===== config.mk =====
export PLATFORM = asap7
export DESIGN_NAME = laser_window_sched
export DESIGN_NICKNAME = d
export VERILOG_FILES = /design/src/rtl/laser_window_sched.sv
export SDC_FILE = /design/constraint.sdc
export NUM_CORES = 1
export LEC_CHECK = 0
export BUFFER_PORTS_ARGS = -buffer_cell BUFx2_ASAP7_75t_R
export CORE_ASPECT_RATIO = 0.7
export CORE_UTILIZATION = 30
export CORNER = TC
export DETAILED_ROUTE_END_ITERATION = 16
export MAX_ROUTING_LAYER = M5
export PLACE_DENSITY_LB_ADDON = 0.05
export SYNTH_ARGS = -nofsm -noshare
export SYNTH_HDL_FRONTEND = slang
export SYNTH_SLANG_ARGS = --single-unit

===== constraint.sdc =====
# times in ps, capacitances in fF
create_clock -name clk_50 -period 2030 [get_ports clk_50]
set_clock_uncertainty 10 [all_clocks]
set_input_delay 101.5 -clock clk_50 [delete_from_list [all_inputs] [get_ports clk_50]]
set_output_delay 101.5 -clock clk_50 [all_outputs]
set_load 5 [all_outputs]

===== src/rtl/laser_window_sched.sv =====
// laser_window_sched - MEMS-angle driven laser gate with double-buffered window table.
// Angle/zero flags are synchronized; the active table only changes between sweeps while running.
module laser_window_sched #(
  parameter int N_WIN       = 8,
  parameter int CNT_W       = 12,
  parameter int WDOG_CYCLES = 5000000
) (
  input  logic             clk_50,
  input  logic             rst,
  input  logic             en,
  input  logic             signal_angle,
  input  logic             signal_mid,
  input  logic             cfg_we,
  input  logic [2:0]       cfg_addr,
  input  logic [CNT_W-1:0] cfg_start,
  input  logic [CNT_W-1:0] cfg_stop,
  input  logic             cfg_en,
  input  logic             cfg_commit,
  output logic             commit_pending,
  output logic             laser,
  output logic [1:0]       state,
  output logic             fault,
  output logic [CNT_W-1:0] angle_cnt
);

  localparam logic [1:0] IDLE  = 2'd0;
  localparam logic [1:0] ARM   = 2'd1;
  localparam logic [1:0] RUN   = 2'd2;
  localparam logic [1:0] FAULT = 2'd3;

  localparam int               WD_W    = $clog2(WDOG_CYCLES) + 1;
  localparam logic [WD_W-1:0]  WD_LAST = WD_W'(WDOG_CYCLES - 1);
  localparam logic [CNT_W-1:0] CNT_MAX = {CNT_W{1'b1}};

  logic             ang_sync1_q, ang_sync2_q;
  logic             mid_sync1_q, mid_sync2_q;
  logic             angle_edge, zero_edge;

  logic [1:0]       state_q, state_d;
  logic [CNT_W-1:0] angle_cnt_q, angle_cnt_d;
  logic [WD_W-1:0]  wdog_q, wdog_d;
  logic             pending_q, pending_d;
  logic             laser_q, laser_d;
  logic             commit_apply;
  logic             wr_ok;
  logic             hit;

  logic [CNT_W-1:0] sh_start_q  [N_WIN];
  logic [CNT_W-1:0] sh_stop_q   [N_WIN];
  logic             sh_en_q     [N_WIN];
  logic [CNT_W-1:0] act_start_q [N_WIN];
  logic [CNT_W-1:0] act_stop_q  [N_WIN];
  logic             act_en_q    [N_WIN];

  assign angle_edge = ang_sync1_q & ~ang_sync2_q;
  assign zero_edge  = mid_sync1_q & ~mid_sync2_q;

  // In RUN the swap waits for the zero flag so a sweep never mixes two tables.
  assign commit_apply = pending_q && ((state_q != RUN) || zero_edge);
  assign wr_ok        = cfg_we && (32'(cfg_addr) < N_WIN);

  always_comb begin
    hit = 1'b0;
    for (int i = 0; i < N_WIN; i++) begin
      if (act_en_q[i] && (angle_cnt_q >= act_start_q[i]) && (angle_cnt_q < act_stop_q[i])) begin
        hit = 1'b1;
      end
    end
  end

  always_comb begin
    angle_cnt_d = angle_cnt_q;
    if (zero_edge) begin
      angle_cnt_d = CNT_W'(1);
    end else if (angle_edge && (angle_cnt_q != CNT_MAX)) begin
      angle_cnt_d = angle_cnt_q + CNT_W'(1);
    end
  end

  always_comb begin
    pending_d = pending_q;
    if (commit_apply) begin
      pending_d = 1'b0;
    end else if (cfg_commit) begin
      pending_d = 1'b1;
    end
  end

  always_comb begin
    wdog_d = '0;
    if ((state_q == RUN) && !zero_edge) begin
      wdog_d = (wdog_q == WD_LAST) ? wdog_q : wdog_q + WD_W'(1);
    end
  end

  always_comb begin
    state_d = state_q;
    if (!en) begin
      state_d = IDLE;
    end else begin
      case (state_q)
        IDLE:    state_d = ARM;
        ARM:     if (zero_edge) state_d = RUN;
        RUN:     if (!zero_edge && (wdog_q == WD_LAST)) state_d = FAULT;
        default: state_d = FAULT;
      endcase
    end
  end

  // Gating on the next state drops the laser on the very edge that leaves RUN.
  assign laser_d = (state_d == RUN) && hit;

  always_ff @(posedge clk_50 or posedge rst) begin
    if (rst) begin
      ang_sync1_q <= 1'b0;
      ang_sync2_q <= 1'b0;
      mid_sync1_q <= 1'b0;
      mid_sync2_q <= 1'b0;
      state_q     <= IDLE;
      angle_cnt_q <= CNT_W'(1);
      wdog_q      <= '0;
      pending_q   <= 1'b0;
      laser_q     <= 1'b0;
    end else begin
      ang_sync1_q <= signal_angle;
      ang_sync2_q <= ang_sync1_q;
      mid_sync1_q <= signal_mid;
      mid_sync2_q <= mid_sync1_q;
      state_q     <= state_d;
      angle_cnt_q <= angle_cnt_d;
      wdog_q      <= wdog_d;
      pending_q   <= pending_d;
      laser_q     <= laser_d;
    end
  end

  always_ff @(posedge clk_50 or posedge rst) begin
    if (rst) begin
      for (int i = 0; i < N_WIN; i++) begin
        sh_start_q[i]  <= '0;
        sh_stop_q[i]   <= '0;
        sh_en_q[i]     <= 1'b0;
        act_start_q[i] <= '0;
        act_stop_q[i]  <= '0;
        act_en_q[i]    <= 1'b0;
      end
    end else begin
      if (commit_apply) begin
        for (int i = 0; i < N_WIN; i++) begin
          act_start_q[i] <= sh_start_q[i];
          act_stop_q[i]  <= sh_stop_q[i];
          act_en_q[i]    <= sh_en_q[i];
        end
      end
      if (wr_ok) begin
        sh_start_q[cfg_addr] <= cfg_start;
        sh_stop_q[cfg_addr]  <= cfg_stop;
        sh_en_q[cfg_addr]    <= cfg_en;
      end
    end
  end

  assign commit_pending = pending_q;
  assign laser          = laser_q;
  assign state          = state_q;
  assign fault          = (state_q == FAULT);
  assign angle_cnt      = angle_cnt_q;

endmodule


* After elaboration in Yosys (flattened, before gate mapping)
Cells that the tools add are included.
** Storage, ports and cells
- Bits in latches :: 0
- Bits in registers :: 444
- Input bits :: 35
- RAM bits :: 0
- Memories kept :: 0
- ROM bits :: 0
** Operators by class
- Add/sub/neg operators :: 2
- Div/mod/pow operators :: 0
- Muxes and demuxes :: 25
- Bitwise operators :: 5
- Equality and inequality tests :: 8
- Reductions and logical operators :: 27
- Shifts and indexed selects :: 0
- $mul :: 0
- $lt $le $gt $ge :: 18
** Operators by type and width (number)
- bitwise mux 96 bit :: 2
- >= comparator 12 bit :: 8
- < comparator 12 bit :: 8
- two-way mux 24 bit :: 2
- demux 12 bit (select 3 bit) :: 1
- two-way mux 12 bit :: 3
- adder 24 x 1 -> 24 bit (second input constant) :: 1
- == test 24 x 23 -> 1 bit (second input constant) :: 1
- logical AND 1 bit :: 22
- adder 12 x 1 -> 12 bit (second input constant) :: 1
- != test 12 bit (second input constant) :: 1
- two-way mux 1 bit :: 11
- bitwise mux 8 bit :: 1
- == test 2 bit (second input constant) :: 3
- two-way mux 2 bit :: 3
- one-hot mux 2 bit (3 select lines) :: 1
- >= comparator 4 bit (second input constant) :: 1
- < comparator 4 x 1 -> 1 bit (second input constant) :: 1
- != test 2 bit (second input constant) :: 2
- inverter 3 -> 4 bit :: 1
- nonzero test 2 bit :: 2
- demux 1 bit (select 3 bit) :: 1
- bitwise AND 1 bit :: 2
- == test 2 x 1 -> 1 bit (second input constant) :: 1
- other kinds (4) :: 5

* Logic depth before layout (Yosys ltp)
Gate-level depths: netlist of the first run.
- Depth in word-level cells :: 12
- Depth in mapped cells :: 11
- Depth with buffers taken out :: 9

* Worst setup path before layout of the first run
OpenSTA, ideal clock, no wires.
- Path kind :: reg-to-reg
- From :: register wdog_q[1]
- To :: register wdog_q[23]
- Data arrival time :: 452.9 ps
- Setup slack :: 1546.3 ps
- Path buffers :: 0
- Data required time :: 1999.3 ps
- Setup time :: 20.7 ps
- Cell stages (with the launch flop) :: 10
- Cells stage by stage :: DFFASRHQNx1 > OR5x1 > OR5x1 > OR5x1 > OR4x1 > OR3x1 > OR3x1 > OR2x2 > OAI21x1 > AND3x1
** On the way
- Longest elaborated chain between the ends :: 3
- Elaborated cells on any way between the ends :: 5
- Classes of those cells :: add/sub (1); eq/ne (2); mux (2)
** RTL lines
- start: declaration :: line 41 : logic [WD_W-1:0] wdog_q, wdog_d;
- start signal: assignment :: line 131 : wdog_q <= wdog_d;
- adder 24 x 1 -> 24 bit :: line 92 : wdog_d = (wdog_q == WD_LAST) ? wdog_q : wdog_q + WD_W'(1);
- two-way mux 24 bit :: line 92
- two-way mux 24 bit :: line 91 : if ((state_q == RUN) && !zero_edge) begin
Parallel ways exist; a longest one is shown, timed or not. The select of a mux whose other input is x is not followed.
A chain may end at the register's enable or synchronous reset.

* Final worst setup path of the first run
- From :: register mid_sync2_q
- To :: register act_start_q[23] (netlist bit)
** On the way
- Longest elaborated chain between the ends :: 4
** RTL lines
- start: declaration :: line 36 : logic mid_sync1_q, mid_sync2_q;
- start signal: assignment :: line 128 : mid_sync2_q <= mid_sync1_q;
- inverter 1 bit :: line 56 : assign zero_edge = mid_sync1_q & ~mid_sync2_q;
- bitwise AND 1 bit :: line 56
- logical OR 1 bit :: line 59 : assign commit_apply = pending_q && ((state_q != RUN) || zero_edge);
- logical AND 1 bit :: line 59
- end signal: indexed assignment :: line 150 : act_start_q[i] <= sh_start_q[i];
- end: declaration :: line 51 : logic [CNT_W-1:0] act_start_q [N_WIN];
No other way between the ends.

==> results of run 1 <==
sequential cells by signal, indices dropped and copies added, names as in the netlist:
signal,flops
laser,1
angle_cnt,12
mid_sync1_q,1
mid_sync2_q,1
sh_stop_q,96
ang_sync1_q,1
act_en_q,8
act_stop_q,96
wdog_q,24
ang_sync2_q,1
state,2
commit_pending,1
act_start_q,96
sh_en_q,8
sh_start_q,96
per-layer routing:
metal | vias up | GRT usage, % | share of wire [%]
M1 | 7085 | - | -
M2 | 12500 | 22.4 | 48
M3 | 733 | 15.1 | 45
M4 | 96 | 1.36 | 5.2
M5 | 0 | 0.814 | 1.5
M6 | 0 | - | 0
M7 | - | - | 0
repair_timing:
item	4_1_cts	5_1_grt
hold buffers	4	0
endpoints found under the setup margin	0	0
endpoints found under the hold margin	2	0
power breakdown:
| part | switching (mW) | internal [mW] | total (mW) |
|---|---|---|---|
| Sequential | 0.0474 | 0.303 | 0.350 |
| Clock | 0.0954 | 0.113 | 0.208 |
| Combinational | 0.0700 | 0.0789 | 0.149 |
| Total | 0.213 | 0.494 | 0.708 |
cells by family after synthesis:
kind of cell / after synthesis / synth area share [%]
flops: 444 / 52.8
compound gates: 628 / 22.5
other cells: 1 / 0.0137
fa+ha+maj: 28 / 1.15
xor+xnor: 62 / 3.12
simple gates: 584 / 16.2
buf+inv: 218 / 4.17
placed cells by master (no fill, tap or decap), drive strengths merged, types with 3 or more instances in the layout:
master and instances:
OAI22 9, AOI22 20, TIEHI 444, OA31 3, OR2 23, MAJ 28, AO22 30, DFFASRHQN 444
OA21 266, OA211 46, AOI21 153, AO21 36, OA222 7, AO221 14, OA22 12, OR5 6
OR3 29, XNOR2 43, OR4 7, NAND2 288, AO222 5, INV 93, NOR2 14, BUF 134
XOR2 19, AND2 177, OAI21 20, AND5 7, AND3 24, AND4 7
worst min-delay path by stage:
stage	from	end	slack, ps	cells after the start
after floorplan	ang_sync1_q	ang_sync2_q	42	1
after global placement	mid_sync1_q	mid_sync2_q	46	1
after detailed placement	mid_sync1_q	mid_sync2_q	45	1
after CTS	en	state[1]	9	2
after global routing	en	state[1]	10	2
final	en	state[1]	19	2
through the flow:
step / instances / hold slack [ps]
floorplan: 2408 / 42.1
global placement: 2616 / 45.9
detailed placement: 2616 / 44.7
CTS: 2668 / 9.22
global route: 2668 / 9.63
finish: 2668 / 18.7
worst max-delay path: cells and delay by family (launching register included):
family | cells | cell delay [ps]
and+or+nand+nor | 4 | 354
AOI/OAI and AO/OA | 1 | 13
buffers and inverters | 2 | 189
DFF | 1 | 68
cell type report:
type                            instances  share of cell area [%]
Clock buffer                           44                    3.09
Multi-Input combinational cell       1302                    38.7
Tie cell                              444                    5.47
Inverter                               89                    1.11
Clock inverter                          4                   0.107
Tap cell                              251                    2.06
Sequential cell                       444                    47.4
Timing Repair Buffer                   90                    2.06
==> summary.md, run 1 <==
| Metric | Value |
|---|---|
| Placed cell areas | 343 µm² |
| Total congestion overflow | 0 |
| Pin count of the biggest net entering global routing | 112 |
| Result of the run | finished clean |
| RSZ-0062 raised after global routing | no |
| Number of synthesized register bits | 444 |
| Global placement routability congestion | 0.587 |
| Proportion of synthesized chip area in sequential cells | 52.8% |
| Design area | 355 µm² |
| Number of cells on the worst reg-to-reg path | 7 |
| Final ANT Viol Nets | 0 |
| Final net count | 2433 |
| Critical-path maximum fanout | 68 |
| Total length of routed wires | 8.17 mm |
| Number of buffers inserted during clock tree synthesis | 27 |
| Clock tree from TritonCTS | built |
| Origin of the worst setup path | mid_sync2_q |
| First-pass DRT Iterations | 4 |
| Gate count after technology mapping | 1965 |
| Clock edge transition at the registers on the reported setup and hold paths | 16 ps |
| Cell types occupying the most area after synthesis | DFFASRHQNx1 (53%), OA21x2 (8.5%), NAND2x1 (7.9%) |
| PortBufs | 51 |
| Largest stage delay on the critical path | 143 ps |
| Area of the core | 0.00105 mm² |
| Fmax achieved | 1350 MHz |
| First-pass GRT wire length | 11.9 mm |
| Count leader, synth | DFFASRHQNx1 |
| Worst setup path endpoint | act_start_q[23] |
| Area of the die | 0.00120 mm² |
| Placement Rows | 100 |
| Synthesized area per cell | 0.162 µm² |
| Count of warnings emitted by yosys | 1 |
| Post-cts resize count | 0 |
| CP Class | flop to flop |
| Number of distinct library cells after synthesis | 36 |
| DRC | 0 |
| Arrival time at the worst endpoint | 801 ps |
| Cell area after technology mapping | 319 µm² |
| Final TNS setup | 0 ps |
| Via count normalized by instance count | 7.66 |
| Average wire per cell in the routed design | 3.06 µm |
| Setup repair bufs after CTS | 0 |
| Wire length on M2 | 3.92 mm |
| Maximum buffer depth of the clock tree | 3 |
| Worst hold-check path type | input pin to flop |
| Power per standard cell area | 1990 mW/mm² |
| Minimum setup slack among reg-to-reg paths | 1291 ps |
| Period Utilization, post-route | 36.4% |
| Worst setup slack after placement | 1306 ps |
| Top-area cell type share of the netlist area | 52.8% |
| Power after layout | 708 µW |
| Max IR drop VDD | 625 µV |
| CP required | 2092 ps |
| Headroom to the max-slew limit | 9.84% |
| Leading cell types by count after synthesis | DFFASRHQNx1 (444), NAND2x1 (288), OA21x2 (266) |
| Final setup violation count | 0 |
| Starting density of the core | 30.3% |
| # clock sinks | 444 |
| CP cell instances | NAND2x1 -> AND3x1 -> NOR2x1 -> BUFx3 -> BUFx3 -> AND2x2 -> AOI21x1 |
| Area taken by multi-input logic gates | 137 µm² |
| HPWL Detailed | 5.17 mm |
| Total vias in the final route | 20400 |
| Number of max-cap violations | 0 |
| Clock network latency to the later pin of the worst-skew pair | 103 ps |
| Clock root buffer | BUFx8 |
| Area added between synthesis and finish | 11.3% |
| I/O pin total | 52 |
| All-Layer GR Usage | 10.5% |
| Reg-to-Reg Start | mid_sync2_q |
| Ys flop type | DFFASRHQNx1 |
| Lkg Pwr | 248 nW |
| Slowest-stage cell, CP | NOR2x1 |
| Via count of the first global-routing pass | 17800 |
| Diodes inserted | 0 |
| Final core area utilization | 33.8% |
| Endpoint of the most critical register-to-register path | act_start_q[23] |
| Proportion of layout cells with a drive suffix above 1 | 31.8% |
| Pin slew with the least headroom to its limit | 289 ps |
| M4 routed wirelength | 423 µm |
| Proportion of synthesized flip-flops having asynchronous set or reset | 100% |
| Die Wd | 41.0 µm |
| Final worst path period need | 739 ps |
| DRT iter0 DRCs | 380 |
| Total M3 wirelength after detailed routing | 3.71 mm |
| Area taken by flip-flops and latches | 168 µm² |
| Setup crit end kind | flop |
| Final max-slew violation count | 0 |
| H-Tree Depth | 1 |
| Number of hold-slack violations in the final timing report | 0 |
| Cell taking the most area after synthesis | DFFASRHQNx1 |
| Most numerous cell on the critical path | BUFx3 |
| Final critical-path setup slack | 1291 ps |
| Layout fillers | 4951 |
| Element type at the critical path start | flop |
| DIE HEIGHT | 29.3 µm |
(Power assumes the default switching activity.)
==> run 2: changes to the inputs <==
--- a/config.mk
+++ b/config.mk
@@ -5,6 +5,7 @@
 export SDC_FILE = /design/constraint.sdc
 export NUM_CORES = 1
 export LEC_CHECK = 0
+export ABC_AREA = 1
 export BUFFER_PORTS_ARGS = -buffer_cell BUFx2_ASAP7_75t_R
 export CORE_ASPECT_RATIO = 0.7
 export CORE_UTILIZATION = 30
==> constraint.sdc (replaced) <==
# times in ps, capacitances in fF
create_clock -name clk_50 -period 630 [get_ports clk_50]
set_clock_uncertainty 10 [all_clocks]
set_input_delay 31.5 -clock clk_50 [delete_from_list [all_inputs] [get_ports clk_50]]
set_output_delay 31.5 -clock clk_50 [all_outputs]
set_load 5 [all_outputs]
==> summary.md, run 2 <==
| Metric | Value |
|---|---|
| Count of warnings emitted by yosys | 1 |
| Clock edge transition at the registers on the reported setup and hold paths | 17 ps |
| Area of the core | 0.00116 mm² |
| PortBufs | 51 |
| Headroom to the max-slew limit | 21.1% |
| Clock tree from TritonCTS | built |
| Setup crit end kind | flop |
| DIE HEIGHT | 30.6 µm |
| Starting density of the core | 30.3% |
| Cell types occupying the most area after synthesis | DFFASRHQNx1 (48%), NOR2x1 (13%), AO21x1 (9.7%) |
| Global placement routability congestion | 0.600 |
| Via count of the first global-routing pass | 19700 |
| DRC | 0 |
| Number of buffers inserted during clock tree synthesis | 26 |
| Proportion of layout cells with a drive suffix above 1 | 17.5% |
| I/O pin total | 52 |
| Proportion of synthesized flip-flops having asynchronous set or reset | 100% |
| HPWL Detailed | 5.96 mm |
| Crit path max-delay family | buffers and inverters |
| Max IR drop VDD | 3490 µV |
| Top-area cell type share of the netlist area | 48.0% |
| Lkg Pwr | 255 nW |
| Final max-slew violation count | 0 |
| Area added between synthesis and finish | 12.7% |
| Count leader, synth | NOR2x1 |
| Slowest-stage cell, CP | BUFx6f |
| Synthesized area per cell | 0.143 µm² |
| Final TNS setup | 0 ps |
| Worst hold slack | 9.27 ps |
| Final net count | 3054 |
| Most numerous cell on the critical path | NOR2x1 |
| Count of buffering cells on the critical path with inverters included | 4 |
| Pin count of the biggest net entering global routing | 93 |
| H-Tree Depth | 1 |
| Leading cell types by count after synthesis | NOR2x1 (502), DFFASRHQNx1 (444), AO21x1 (389) |
| Ys flop type | DFFASRHQNx1 |
| Final setup violation count | 0 |
| Proportion of synthesized chip area in sequential cells | 48.0% |
| Arrival time at the worst endpoint | 534 ps |
| Number of max-cap violations | 0 |
| All-Layer GR Usage | 10.8% |
| Cell area after technology mapping | 351 µm² |
| Average wire per cell in the routed design | 2.79 µm |
| Placement Rows | 105 |
| Pin slew with the least headroom to its limit | 252 ps |
| First-pass DRT Iterations | 4 |
| Clock root buffer | BUFx8 |
| Number of hold-slack violations in the final timing report | 0 |
| Area of the die | 0.00131 mm² |
| # clock sinks | 444 |
| RSZ-0062 raised after global routing | no |
| Final ANT Viol Nets | 0 |
| Via count normalized by instance count | 7.02 |
| Total vias in the final route | 23200 |
| First-pass GRT wire length | 13.2 mm |
| Gate count after technology mapping | 2449 |
| Cell taking the most area after synthesis | DFFASRHQNx1 |
| Most common cell after layout, fill and taps aside | NOR2x1 |
| Leading cell types in the layout, fill and taps excluded | NOR2x1 (502), DFFASRHQNx1 (444), TIEHIx1 (444) |
| CP cell instances | INVx2 -> AND2x4 -> INVx4 -> AND3x1 -> NOR2x1 -> BUFx10 -> BUFx6f -> NOR2x1 -> AO21x1 |
| Total congestion overflow | 0 |
| Critical-path maximum fanout | 86 |
| Maximum buffer depth of the clock tree | 3 |
| Largest stage delay on the critical path | 85 ps |
| Fmax achieved | 2140 MHz |
| DRT iter0 DRCs | 494 |
| Power per standard cell area | 7930 mW/mm² |
| Layout fillers | 5616 |
| Number of synthesized register bits | 444 |
| Number of distinct library cells after synthesis | 44 |
| CP required | 695 ps |
| Total length of routed wires | 9.21 mm |
| Element type at the critical path start | flop |
| Worst hold-check path type | input pin to flop |
| Diodes inserted | 0 |
| CP Class | flop to flop |
| Die Wd | 42.9 µm |
| Clock network latency to the later pin of the worst-skew pair | 107 ps |
| Period Utilization, post-route | 74.3% |
| Result of the run | finished clean |
| Final worst path period need | 468 ps |
==> run 2: cell count changes after synthesis, moves of 45 or more <==
cell,change
NOR2x1,+488
OAI21x1,+70
OA21x2,-237
AND2x2,-144
NAND2x1,-124
AO21x1,+353
BUFx2,-45
INVx1,+197
OA211x2,-45
AOI21x1,-93
==> run 2: final timing paths <==
path / slack [ps] / end / from / depth (start not counted)
worst min-delay path: 9 / sh_start_q[47] / cfg_start[11] / 5
min in group asynchronous: 21 / angle_cnt[0] / rst / 7
max in group asynchronous: 465 / sh_start_q[33] / rst / 8
worst max-delay path: 162 / act_stop_q[31] / mid_sync1_q / 9
worst min register to register: 39 / ang_sync2_q / ang_sync1_q / 1
worst max register to register: 162 / act_stop_q[31] / mid_sync1_q / 9
==> run 2: layer usage <==
metal | up-vias | wire (µm) | track usage, %
M1 | 8434 | - | -
M2 | 13800 | 4520 | 23.3
M3 | 879 | 4090 | 15.4
M4 | 96 | 476 | 1.16
M5 | 0 | 123 | 0.771
M6 | 0 | 0 | -
M7 | - | 0 | -
==> run 2: area by class of cell <==
class / count / area [µm²] / share of cell area [%]
multi-input combinational: 1579 / 158 / 40.0
tap: 263 / 7.67 / 1.94
inverter: 296 / 13.4 / 3.40
sequential: 444 / 168 / 42.6
timing repair buffer: 228 / 18.0 / 4.56
tie: 444 / 19.4 / 4.91
clock buffer: 39 / 9.96 / 2.52
clock inverter: 6 / 0.481 / 0.122
==> run 2: repair_timing <==
action                                  4_1_cts  5_1_grt
hold buffers                                137        0
hold endpoints to repair                    302        0
endpoints found under the setup margin        0        0
setup buffers                                 0        0
==> run 2: worst reg2reg max path, stage delays in order, from the launching register on <==
cell         delay, ps
DFFASRHQNx1         59
INVx2               11
AND2x4              28
INVx4               24
AND3x1              35
NOR2x1              24
BUFx10              39
BUFx6f             144
NOR2x1              52
AO21x1              21
==> run 2: where the power goes <==
| group | total, mW | leakage [nW] | switching, mW | internal [mW] |
|---|---|---|---|---|
| Clock | 0.640 | 15.9 | 0.307 | 0.333 |
| Sequential | 1.29 | 73.6 | 0.230 | 1.05 |
| Combinational | 1.21 | 166 | 0.670 | 0.539 |
==> run 2: cells by family (layout without fill, tap and decap cells) <==
| logic type | count (synthesis) | count (layout) | share of synthesized area, % |
|---|---|---|---|
| XOR/XNOR | 108 | 108 | 4.94 |
| AO/OA/AOI/OAI | 606 | 606 | 17.2 |
| buffers and inverters | 425 | 569 | 6.96 |
| flip-flops | 444 | 444 | 48.0 |
| AND/OR/NAND/NOR | 823 | 823 | 21.3 |
| adder cells (fa/ha/maj) | 42 | 42 | 1.57 |
| other | 1 | 444 | 0.0125 |
==> run 2: through the flow <==
stage / total power [mW] / cells / util [%] / instance area, µm² / worst slack (ps)
2_1_floorplan: 2.34 / 2892 / - / 370 / 22.9
3_3_place_gp: 2.48 / 3117 / 32.4 / 375 / 190
3_5_place_dp: 2.49 / 3117 / 32.4 / 375 / 195
4_1_cts: 3.16 / 3299 / 34.1 / 395 / 193
5_1_grt: 3.26 / 3299 / 34.1 / 395 / 135
6_report: 3.14 / 3299 / 34.1 / 395 / 162
==> run 3: changes to the inputs <==
==> constraint.sdc (replaced) <==
# times in ps, capacitances in fF
create_clock -name clk_50 -period 434 [get_ports clk_50]
set_clock_uncertainty 10 [all_clocks]
set_input_delay 21.7 -clock clk_50 [delete_from_list [all_inputs] [get_ports clk_50]]
set_output_delay 21.7 -clock clk_50 [all_outputs]
set_load 5 [all_outputs]
==> summary.md, run 3 (synthesized netlist as in run 2, its figures left out) <==
| Metric | Value |
|---|---|
| Average wire per cell in the routed design | 2.77 µm |
| Placement Rows | 105 |
| Pin count of the biggest net entering global routing | 87 |
| Critical-path maximum fanout | 66 |
| Global placement routability congestion | 0.612 |
| Area of the core | 0.00116 mm² |
| Starting density of the core | 30.3% |
| Area of the die | 0.00131 mm² |
| Final ANT Viol Nets | 0 |
| Arrival time at the worst endpoint | 473 ps |
| Hold_buf cts | 160 |
| Die Wd | 42.9 µm |
| Diodes inserted | 0 |
| Total length of routed wires | 9.23 mm |
| Total vias in the final route | 23400 |
| Final core area utilization | 34.5% |
| DRT iter0 DRCs | 558 |
| Clock tree from TritonCTS | built |
| Setup repair bufs after CTS | 0 |
| Clock root buffer | BUFx8 |
| I/O pin total | 52 |
| Reg-to-Reg Start | mid_sync1_q |
| All-Layer GR Usage | 10.9% |
| Final worst path period need | 404 ps |
| Area added between synthesis and finish | 14.0% |
| Max IR drop VDD | 3700 µV |
| Number of max-cap violations | 0 |
| Leading cell types in the layout, fill and taps excluded | NOR2x1 (502), DFFASRHQNx1 (444), TIEHIx1 (444) |
| H-Tree Depth | 1 |
| Placed cell areas | 377 µm² |
| Total congestion overflow | 0 |
| Power per standard cell area | 11500 mW/mm² |
| Final TNS setup | 0 ps |
| Number of buffers inserted during clock tree synthesis | 26 |
| # clock sinks | 444 |
| Minimum setup slack among reg-to-reg paths | 30 ps |
| Design area | 400 µm² |
| DIE HEIGHT | 30.6 µm |
| Via count of the first global-routing pass | 20500 |
| CP Class | flop to flop |
| RSZ-0062 raised after global routing | no |
| Headroom to the max-slew limit | 30.2% |
| Number of cells on the worst reg-to-reg path | 9 |
| HPWL Detailed | 6.13 mm |
| Lkg Pwr | 262 nW |
| Element type at the critical path start | flop |
| Period Utilization, post-route | 93.1% |
| Final max-slew violation count | 0 |
| Clock network latency to the later pin of the worst-skew pair | 105 ps |
| Via count normalized by instance count | 7.00 |
| PortBufs | 51 |
| Worst hold-check path type | input pin to flop |
| Result of the run | finished clean |
| Endpoint of the most critical register-to-register path | act_start_q[49] |
| Proportion of layout cells with a drive suffix above 1 | 18.4% |
| Fmax achieved | 2480 MHz |
| First-pass GRT wire length | 13.4 mm |
| Most common cell after layout, fill and taps aside | NOR2x1 |
| CP required | 503 ps |
| Final setup violation count | 0 |
| Maximum buffer depth of the clock tree | 3 |
| DRC | 0 |
| Min-Delay Startpoint | cfg_stop[5] |
| First-pass DRT Iterations | 4 |
| Pin slew with the least headroom to its limit | 223 ps |
| Number of hold-slack violations in the final timing report | 0 |
| Hold endpoint | sh_stop_q[89] |
| Hold path cells | 5 |
| Final net count | 3088 |
| Setup crit end kind | flop |
| Clock edge transition at the registers on the reported setup and hold paths | 17 ps |
[run 3: cell count changes in the layout (fill, tap and decap cells not counted)]
cell / delta
BUFx2: +21
BUFx6f: +13
BUFx3: -7
BUFx8: +4
BUFx10: +3
INVx13: +2
INVx11: -1
INVx3: +1
[run 3: cell type report]
class	instances	area (µm²)
Clock buffer	39	10.2
Clock inverter	8	0.773
Fill cell	5694	758
Inverter	296	13.5
Multi-Input combinational cell	1579	158
Sequential cell	444	168
Tap cell	263	7.67
Tie cell	444	19.4
Timing Repair Buffer	262	21.9
[run 3: how the worst max path moves through the flow]
stage / from / endpoint / slack (ps) / cells past startpoint
after floorplan: rst / angle_cnt[0] / 59 / 1
after global placement: mid_sync1_q / act_start_q[51] / 63 / 9
after detailed placement: mid_sync1_q / act_start_q[50] / 59 / 9
after CTS: mid_sync1_q / act_start_q[75] / 50 / 9
after global routing: mid_sync1_q / act_start_q[51] / 17 / 9
final: mid_sync1_q / act_start_q[49] / 30 / 9
[run 3: report_power, final]
group          switching (mW)  internal (mW)
Combinational           0.978          0.797
Clock                   0.457          0.502
Sequential              0.336           1.53
Total                    1.77           2.83
[run 3: per-stage QoR]
step | power [mW] | hold slack [ps] | cells | setup WS, ps
finish | 4.60 | 5.30 | 3335 | 30.1
global route | 4.79 | 0.481 | 3335 | 16.5
CTS | 4.64 | 0.119 | 3334 | 50.5
detailed placement | 3.63 | 18.0 | 3127 | 59.1
global placement | 3.63 | 17.9 | 3127 | 62.9
floorplan | 3.39 | 1.32 | 2892 | 59.4
[run 3: routing by layer]
layer	vias up	routed length (µm)	GRT usage, %
M7	-	0	-
M6	0	0	-
M5	0	112	0.738
M4	92	548	1.63
M3	888	4110	15.7
M2	13900	4460	23.0
M1	8504	-	-
[run 3: critical path: stages (launching register included)]
cell         delay, ps
DFFASRHQNx1         59
INVx2               11
AND2x4              28
INVx4               21
AND3x1              39
NOR2x1              27
BUFx10              39
BUFx10              50
NOR2x1              22
AO21x1              20
